$ cat config.mk
export PLATFORM = asap7
export DESIGN_NAME = gcd_job_sequencer
export DESIGN_NICKNAME = d
export VERILOG_FILES = /design/src/rtl/gcd_pkg.sv /design/src/rtl/gcd_job_fifo.sv /design/src/rtl/gcd_job_sequencer.sv
export SDC_FILE = /design/constraint.sdc
export NUM_CORES = 1
export LEC_CHECK = 0
export BUFFER_PORTS_ARGS = -buffer_cell BUFx2_ASAP7_75t_R
export CORE_UTILIZATION = 40
export CORNER = BC
export CTS_CLUSTER_DIAMETER = 8
export CTS_CLUSTER_SIZE = 40
export DETAILED_ROUTE_END_ITERATION = 10
export PLACE_DENSITY = 0.57
export SLEW_MARGIN = 20
export SYNTH_ARGS = -nofsm -noshare
export SYNTH_HDL_FRONTEND = slang
export SYNTH_SLANG_ARGS = --single-unit
$ cat constraint.sdc
# times in ps, capacitances in fF
create_clock -name clk -period 330 [get_ports clk]
set_input_delay 49.5 -clock clk [delete_from_list [all_inputs] [get_ports clk]]
set_output_delay 49.5 -clock clk [all_outputs]
set_load 2 [all_outputs]
$ cat src/rtl/gcd_pkg.sv
// Shared types for the GCD job sequencer: FSM state encoding and the job/result
// records exchanged with producers and consumers at the default operand width.
package gcd_pkg;

  localparam int GCD_WIDTH = 4;

  typedef enum logic [2:0] {
    ST_IDLE,
    ST_ISSUE,
    ST_ARM,
    ST_WAIT,
    ST_HOLD
  } state_e;

  typedef struct packed {
    logic [GCD_WIDTH-1:0] x;
    logic [GCD_WIDTH-1:0] y;
  } job_t;

  typedef struct packed {
    logic [GCD_WIDTH-1:0] x;
    logic [GCD_WIDTH-1:0] y;
    logic [GCD_WIDTH-1:0] gcd;
    logic                 err;
  } res_t;

endpackage

$ cat src/rtl/gcd_job_fifo.sv
// Synchronous job FIFO holding {x, y} operand pairs, with registered occupancy.
// Full/empty derive only from the registered level, so a pop never frees a slot
// for a push in the same cycle and an empty FIFO never bypasses storage.
module gcd_job_fifo #(
  parameter int WIDTH = 4,
  parameter int DEPTH = 4,
  localparam int AW = $clog2(DEPTH),
  localparam int LW = AW + 1
) (
  input  logic             clk,
  input  logic             reset,
  input  logic             push,
  input  logic [WIDTH-1:0] push_x,
  input  logic [WIDTH-1:0] push_y,
  input  logic             pop,
  output logic [WIDTH-1:0] pop_x,
  output logic [WIDTH-1:0] pop_y,
  output logic             full,
  output logic             empty,
  output logic [LW-1:0]    level
);

  logic [2*WIDTH-1:0] mem_q [DEPTH];
  logic [AW-1:0]      wr_ptr_q, wr_ptr_d;
  logic [AW-1:0]      rd_ptr_q, rd_ptr_d;
  logic [LW-1:0]      level_q, level_d;
  logic               push_ok, pop_ok;

  assign full    = (level_q == LW'(DEPTH));
  assign empty   = (level_q == '0);
  assign level   = level_q;
  assign push_ok = push && !full;
  assign pop_ok  = pop && !empty;

  assign {pop_x, pop_y} = mem_q[rd_ptr_q];

  // DEPTH is a power of two, so the pointers wrap naturally at AW bits.
  always_comb begin
    wr_ptr_d = wr_ptr_q + AW'(push_ok);
    rd_ptr_d = rd_ptr_q + AW'(pop_ok);
    level_d  = level_q + LW'(push_ok) - LW'(pop_ok);
  end

  // NOTE: sequential state uses non-blocking (<=) so every flop samples the
  // pre-edge values; blocking here would create order-dependent simulation.
  always_ff @(posedge clk or posedge reset) begin
    if (reset) begin
      wr_ptr_q <= '0;
      rd_ptr_q <= '0;
      level_q  <= '0;
    end else begin
      wr_ptr_q <= wr_ptr_d;
      rd_ptr_q <= rd_ptr_d;
      level_q  <= level_d;
    end
  end

  // NOTE: storage is deliberately not reset; the pointers and level define
  // which entries are valid, and leaving the array unreset lets it map to RAM.
  always_ff @(posedge clk) begin
    if (push_ok) begin
      mem_q[wr_ptr_q] <= {push_x, push_y};
    end
  end

endmodule

$ cat src/rtl/gcd_job_sequencer.sv
// Feeds queued operand pairs to a GCD core one job at a time, resolves zero
// operands locally, guards against a hung core and holds each result for a consumer.
module gcd_job_sequencer
  import gcd_pkg::*;
#(
  parameter int WIDTH   = GCD_WIDTH,
  parameter int DEPTH   = 4,
  parameter int TIMEOUT = 64
) (
  input  logic                   clk,
  input  logic                   reset,
  input  logic                   in_valid,
  output logic                   in_ready,
  input  logic [WIDTH-1:0]       in_x,
  input  logic [WIDTH-1:0]       in_y,
  output logic                   start,
  output logic [WIDTH-1:0]       x_in,
  output logic [WIDTH-1:0]       y_in,
  input  logic [WIDTH-1:0]       gcd_out,
  input  logic                   gcd_done,
  output logic                   res_valid,
  input  logic                   res_ready,
  output logic [WIDTH-1:0]       res_x,
  output logic [WIDTH-1:0]       res_y,
  output logic [WIDTH-1:0]       res_gcd,
  output logic                   res_err,
  output logic                   busy,
  output logic [$clog2(DEPTH):0] level
);

  localparam int WDW = $clog2(TIMEOUT + 1);

  state_e           state_q, state_d;
  logic             start_q, start_d;
  logic [WIDTH-1:0] job_x_q, job_x_d;
  logic [WIDTH-1:0] job_y_q, job_y_d;
  logic [WIDTH-1:0] res_gcd_q, res_gcd_d;
  logic             res_err_q, res_err_d;
  logic             res_valid_q, res_valid_d;
  logic [WDW-1:0]   wdog_q, wdog_d;

  logic             fifo_pop;
  logic             fifo_full;
  logic             fifo_empty;
  logic [WIDTH-1:0] head_x, head_y;

  gcd_job_fifo #(
    .WIDTH (WIDTH),
    .DEPTH (DEPTH)
  ) u_fifo (
    .clk    (clk),
    .reset  (reset),
    .push   (in_valid),
    .push_x (in_x),
    .push_y (in_y),
    .pop    (fifo_pop),
    .pop_x  (head_x),
    .pop_y  (head_y),
    .full   (fifo_full),
    .empty  (fifo_empty),
    .level  (level)
  );

  assign in_ready  = !fifo_full;
  assign start     = start_q;
  assign x_in      = job_x_q;
  assign y_in      = job_y_q;
  assign res_x     = job_x_q;
  assign res_y     = job_y_q;
  assign res_gcd   = res_gcd_q;
  assign res_err   = res_err_q;
  assign res_valid = res_valid_q;
  assign busy      = (state_q != ST_IDLE) || !fifo_empty;

  // NOTE: every variable gets a default before the case so no path leaves it
  // unassigned; a missing default would infer a latch.
  always_comb begin
    state_d     = state_q;
    start_d     = 1'b0;
    job_x_d     = job_x_q;
    job_y_d     = job_y_q;
    res_gcd_d   = res_gcd_q;
    res_err_d   = res_err_q;
    res_valid_d = res_valid_q;
    wdog_d      = wdog_q;
    fifo_pop    = 1'b0;

    case (state_q)
      ST_IDLE: begin
        if (!fifo_empty) begin
          fifo_pop = 1'b1;
          job_x_d  = head_x;
          job_y_d  = head_y;
          // A zero operand makes the answer the other operand; the core is skipped.
          if (head_x == '0 || head_y == '0) begin
            res_gcd_d   = head_x | head_y;
            res_err_d   = 1'b0;
            res_valid_d = 1'b1;
            state_d     = ST_HOLD;
          end else begin
            start_d = 1'b1;
            state_d = ST_ISSUE;
          end
        end
      end

      ST_ISSUE: state_d = ST_ARM;

      // Guard cycle: a done still high from the previous job is not sampled here.
      ST_ARM: begin
        wdog_d  = '0;
        state_d = ST_WAIT;
      end

      ST_WAIT: begin
        if (gcd_done) begin
          res_gcd_d   = gcd_out;
          res_err_d   = 1'b0;
          res_valid_d = 1'b1;
          state_d     = ST_HOLD;
        end else if (wdog_q == WDW'(TIMEOUT - 1)) begin
          res_gcd_d   = '0;
          res_err_d   = 1'b1;
          res_valid_d = 1'b1;
          state_d     = ST_HOLD;
        end else begin
          wdog_d = wdog_q + WDW'(1);
        end
      end

      ST_HOLD: begin
        if (res_ready) begin
          res_valid_d = 1'b0;
          state_d     = ST_IDLE;
        end
      end

      default: state_d = ST_IDLE;
    endcase
  end

  always_ff @(posedge clk or posedge reset) begin
    if (reset) begin
      state_q     <= ST_IDLE;
      start_q     <= 1'b0;
      job_x_q     <= '0;
      job_y_q     <= '0;
      res_gcd_q   <= '0;
      res_err_q   <= 1'b0;
      res_valid_q <= 1'b0;
      wdog_q      <= '0;
    end else begin
      state_q     <= state_d;
      start_q     <= start_d;
      job_x_q     <= job_x_d;
      job_y_q     <= job_y_d;
      res_gcd_q   <= res_gcd_d;
      res_err_q   <= res_err_d;
      res_valid_q <= res_valid_d;
      wdog_q      <= wdog_d;
    end
  end

endmodule

# [After elaboration in Yosys (flattened, before gate mapping)]
# Memory sizes are Yosys's and may differ from the RTL's.
# Index checks and enable logic that the tools add are counted.
[totals] wordCells=81 output_inout_bits=28 reg_bits=32 ramBits=32 mem_count=1
[op_classes] n_reduce_logical=19 add_sub_neg=5 mux=31 eq_ne=12 bitwise_logic=2
[memory_table] memory="u_fifo.mem_q" depth=4 word_bits=8 read_ports=1 rd_clocked_by_memory_dff=0 wr=1 line="gcd_job_fifo.sv:23" text="logic [2*WIDTH-1:0] mem_q [DEPTH];"
[op_table] op="$mux 4" count=4
[op_table] op="$mux 1" count=15
[op_table] op="$mux 3" count=5
[op_table] op="$pmux 3 s5" count=1
[op_table] op="$mux 7" count=2
[op_table] op="$pmux 7 s2" count=1
[op_table] op="$ne 2x2->1 const B" count=5
[op_table] op="$logic_not 4->1" count=2
[op_table] op="$pmux 4 s2" count=1
[op_table] op="$add 7x1->7 const B" count=1
[op_table] op="$eq 7x6->1 const B" count=1
[op_table] op="$eq 3x2->1 const B" count=2
[op_table] op="$eq 3x3->1 const B" count=2
[op_table] op="$logic_not 3->1" count=2
[op_table] op="$reduce_and 3->1" count=2
[op_table] op="$reduce_bool 3->1" count=2
[op_table] op="$reduce_and 5->1" count=1
[op_table] op="$add 2x1->2" count=2
[op_table] op="$or 4x4->4" count=1
[op_table] op="$reduce_and 4->1" count=1
[op_table] op="$reduce_bool 2->1" count=2
[op_table] op="$add 3x1->3" count=1
[op_table] op="$eq 3x1->1 const B" count=1
[op_table] op="$ne 3x3->1 const B" count=1
[op_table] op="8 further kinds" count=11

# [Depth between registers and ports, before layout]
# An unclocked memory read counts as a cell.
[logic_depth] depth_word=6 depth_mapped=9 depth_no_buf=8

# [Cells and area by module]
# A second synthesis with hierarchy kept.
[unflattened] cells_unflattened=372 area_unflattened_um2=48.814
[modules_own_cells] module="gcd_job_fifo" area_per_inst_um2=27.746 n_inst=1 cells_per_inst=211
[modules_own_cells] module="gcd_job_sequencer" area_per_inst_um2=21.068 n_inst=1 cells_per_inst=161

# [Least setup slack after synthesis]
# OpenSTA, ideal clock, no wires.
[synth_timing] path_kind="register -> register" from="register u_fifo.rd_ptr_q[1]" to="register res_err_q (netlist: res_err)" n_path_buf=0 period_less_slack_ps=235.5 setup_slack_ps=94.5 t_required_ps=324.3 path_stages_with_launch=7 t_arrival_ps=229.8 setup_ps=5.7 path_cell_list="DFFASRHQNx1 > INVx1 > OA211x2 > OR4x1 > OA221x2 > OR4x2 > AO32x1"
[synth_between] elab_chain_len=5 elab_cells_between_ends=6
[synth_lines] element="start, declared" line="gcd_job_fifo.sv:25" text="logic [AW-1:0] rd_ptr_q, rd_ptr_d;"
[synth_lines] element="start signal, assigned" line="gcd_job_fifo.sv:53" text="rd_ptr_q <= rd_ptr_d;"
[synth_lines] element="$mem_v2 4x8 (*)"
[synth_lines] element="$logic_not 4->1" line="gcd_job_sequencer.sv:95" text="if (head_x == '0 || head_y == '0) begin"
[synth_lines] element="$logic_or 1x1->1 (*)" line="gcd_job_sequencer.sv:95"
[synth_lines] element="$ne 2x2->1 (no source line) (*)"
[synth_lines] element="$reduce_and 4->1 (no source line) (*)"
[synth_lines] element="end signal, assigned" line="gcd_job_sequencer.sv:158" text="res_err_q <= res_err_d;"
[synth_lines] element="end, declared" line="gcd_job_sequencer.sv:38" text="logic res_err_q, res_err_d;"
# Every way passes the cells marked *; elsewhere a longest branch is shown, timed or not.
# A chain may end at the register's enable or synchronous reset.

# [Worst setup path in the final report]
# Same ends and word-level chain as after synthesis.

==> results by stage <==
Place:
- The worst setup slack after placement is 74.6 ps.
- Once detailed placement completed, the half-perimeter wirelength came to 597 µm.
- After detailed placement, the total cell area comes to 51.1 µm².
- After detailed placement, the design holds a cell count of 477.
- The last weighted congestion value of the routability-driven placer is 0.551.
- Input and output buffers added on the ports amount to 44.

Critical path:
- STA classifies the critical path endpoint as a flip-flop.
- The maximum fanout encountered on the critical timing path is 9.
- In this run the worst setup path begins at u_fifo.rd_ptr_q[1]$_DFF_PP0_.
- The worst setup path is launched from a flip-flop.
- The critical path class is flip-flop to flip-flop.
- The beginning of the worst register-to-register path is u_fifo.rd_ptr_q[1]$_DFF_PP0_.
- Data on the critical path is required at its endpoint by 371 ps.
- The signal arrival time at the worst endpoint is 299 ps.

Global routing:
- The first global-routing pass estimated 1.29 mm of wire.
- The number of global-route vias before repair came to 2769.
- The leftover overflow at the end of global routing is 0.
- The largest net degree at the start of global routing is 35.
- Across every metal layer, demand over resource in global routing totals 0.0620.

Timing:
- Setup violations remaining at the end of the flow were counted as 0.
- The tightest hold path in the finished design has a slack of 19.5 ps.
- The final clock period utilization by the worst path is 0.781.
- The number of max-slew violations in the final report is 0.
- The maximum frequency from static timing analysis is 3880 MHz.
- Summed over all failing endpoints, the final setup total negative slack is 0 ps.
- Setup repair after global routing left no endpoint under its margin.
- The final hold violation count came to 0.
- In the post-route analysis, the smallest setup slack over all paths is 72.2 ps.
- The worst slew margin relative to its limit is 0.360.
- At the pin with the least slew margin, the transition time is 205 ps.
- On the final layout, the worst clock skew is 2.64 ps.
- The final critical-path required period is 258 ps.

Routing:
- The first TritonRoute pass finished after 2 iterations.
- Summing over every cut layer, the via total after detailed routing is 3063.
- After detailed routing, the average wire length per cell comes to 1.63 µm.
- The count of unresolved DRC violations after routing is 0.
- The number of design-rule violations left by the first detailed-router iteration is 76.
- The routed length on M2 is 366 µm.
- The total wire length is 802 µm.
- Routed signal wires occupy layers up through M5.
- In this run the remaining antenna-violating nets after routing total 0.
- Wire segments on M3 add up to 352 µm in the final route.
- The via-per-instance ratio is 6.21.
- Detailed routing placed a total of 60 µm of wire on M4.

Cells and area:
- In the final design database the tool counted 428 nets.
- The final cell count without fillers is 493.
- The storage element area is 21.5 µm².
- Fill cells in the final layout number 629.
- The footprint of the multi-input gates is 20.4 µm².
- The repair_antennas step left the layout with diodes totalling 0.
- In the final layout, the share of cells above drive strength 1 is 0.287.
- The area growth from synthesis to layout is 14.2%.
- Leaving out fill and tap cells, the most frequent cell in the layout is INVx1_ASAP7_75t_R.
- At the end of the flow the core is filled with cells to 0.468.
- In the layout the commonest cells are INVx1_ASAP7_75t_R (51), BUFx2_ASAP7_75t_R (48), AO21x1_ASAP7_75t_R (39), NOR2x1_ASAP7_75t_R (34).
- After routing the design area is 52.6 µm².

Yosys:
- The area fraction in and, or, nand and nor cells after synthesis is 0.222.
- The largest family of logic cells by synthesized area is simple AND/OR/NAND/NOR gates.
- For this run, the number of Yosys warnings is 1.
- The adder-cell area share of the yosys netlist is 0.00443.
- Of the total synthesized cell area, the portion taken by XOR and XNOR cells is 0.0313.
- The synthesis-stage register bit count is 64.
- The synthesized netlist occupies a cell area of 46.1 µm².
- The share of the synthesized area in compound gates (AO/OA/AOI/OAI) was 0.186.
- In this run the mean area of a mapped cell was 0.133 µm².
- The share of the Yosys chip area taken by registers is 0.465.
- The cell count after synthesis is 346.
- After synthesis, the netlist uses 30 different library cells.

Hold path:
- The min-delay analysis places its worst path in the category primary input to flip-flop.
- The start point of the worst min-delay path is in_y[0].

Clocking:
- Clock-pin slew was measured on the worst setup and hold paths at 16 ps.
- Clock latency on the worst-skew pair, taken at its later pin, is 46 ps.
- The clock tree buffer depth is 2.
- The clock net in this run drives a total of 64 sinks.
- The number of hold buffers added after CTS was 0.
- The H-tree level count is 3.
- The tree is rooted in a BUFx4_ASAP7_75t_R.
- The post-cts gate resize count is 0.
- The clock buffer count from CTS is 9.
- TritonCTS built the clock tree.
- The number of setup buffers added after CTS is 0.

Floorplan:
- The die covers 162 µm².
- The area of the core is 113 µm².
- The initial utilization of the core area, before any placement, comes to 0.410.
- The count of boundary I/O pins is 45.
- The die span in x is 12.7 µm.
- From bottom edge to top edge, the die measures 12.7 µm.
- The initialized floorplan defines 39 standard-cell rows.

Power and ir drop:
- The cell area power density is 33800 nW/µm².
- The total design power is 1.78 mW.
- The leakage power of the design is 27.7 nW.
- Across the VDD grid, the largest voltage drop is 10.4 mV.

Outcome:
- The run finished with clean final reports.

Run:
- The reported max-cap violation count is 0.
## power by group
| group | internal, mW | total [mW] | switching [mW] |
|---|---|---|---|
| Sequential | 0.525 | 0.640 | 0.115 |
| Combinational | 0.493 | 0.939 | 0.445 |
| Clock | 0.102 | 0.202 | 0.0997 |
## cell usage after synthesis, drive strengths merged
cell,instances,area (µm²)
OR3,12,1.05
AND4,2,0.204
TIEHI,1,0.0437
AO21,39,3.41
INV,51,2.23
XNOR2,7,1.12
DFFHQN,32,9.33
OA221,1,0.233
NAND3,1,0.160
AO32,4,0.467
OAI21,2,0.233
BUF,23,1.95
AO22,4,0.525
AND3,14,1.22
XOR2,2,0.321
OA211,18,2.10
AOI21,4,0.467
DFFASRHQN,32,12.1
NOR2,34,2.97
OR5,1,0.117
OR2,11,0.962
OA21,11,1.12
NAND2,25,2.19
AND2,7,0.612
OR4,7,0.729
FA,1,0.204
## layer usage
metal,up-vias,global-route usage
M7,-,0
M6,0,0
M5,0,0.0242
M4,27,0.0229
M3,132,0.108
M2,1681,0.152
M1,1223,-
## kinds of logic (layout without fill, tap and decap cells)
group,count (synthesis),after routing
simple gates,114,114
compound gates,83,83
buf+inv,74,112
flops,64,64
xor+xnor,9,9
fa+ha+maj,1,1
other cells,1,32
## critical path, cell delays in order, from the launching register on
cell and delay [ps]:
DFFASRHQNx1_ASAP7_75t_R 57, INVx1_ASAP7_75t_R 28, OA211x2_ASAP7_75t_R 38, OR4x1_ASAP7_75t_R 30, OA221x2_ASAP7_75t_R 31, OR4x2_ASAP7_75t_R 41
AO32x1_ASAP7_75t_R 26
## registers in the layout, summed over array words and instances, names as in the netlist, 2 cells and up
name,count
u_fifo.level,3
u_fifo.wr_ptr_q,2
res_x,4
state_q,3
u_fifo.rd_ptr_q,2
u_fifo.mem_q,32
res_y,4
wdog_q,7
res_gcd,4
## path summary, 6_finish.rpt
| check | end | slack [ps] | cells past startpoint |
|---|---|---|---|
| max | res_err$_DFFE_PP0P_ | 72 | 6 |
| min | u_fifo.mem_q[0][0]$_DFFE_PP_ | 19 | 2 |
| max reg2reg | res_err$_DFFE_PP0P_ | 72 | 6 |
| min reg2reg | res_valid$_DFFE_PP0P_ | 40 | 1 |
| max in group asynchronous | res_y[3]$_DFFE_PP0P_ | 244 | 2 |
| min in group asynchronous | u_fifo.wr_ptr_q[0]$_DFF_PP0_ | 54 | 2 |
## final cells by class
cell class,count,share of cell area
sequential,64,0.408
multi-input combinational,207,0.388
tie,32,0.0266
inverter,51,0.0424
clock buffer,16,0.0296
timing repair buffer,45,0.0626
tap,78,0.0432
(Power assumes the default switching activity.)
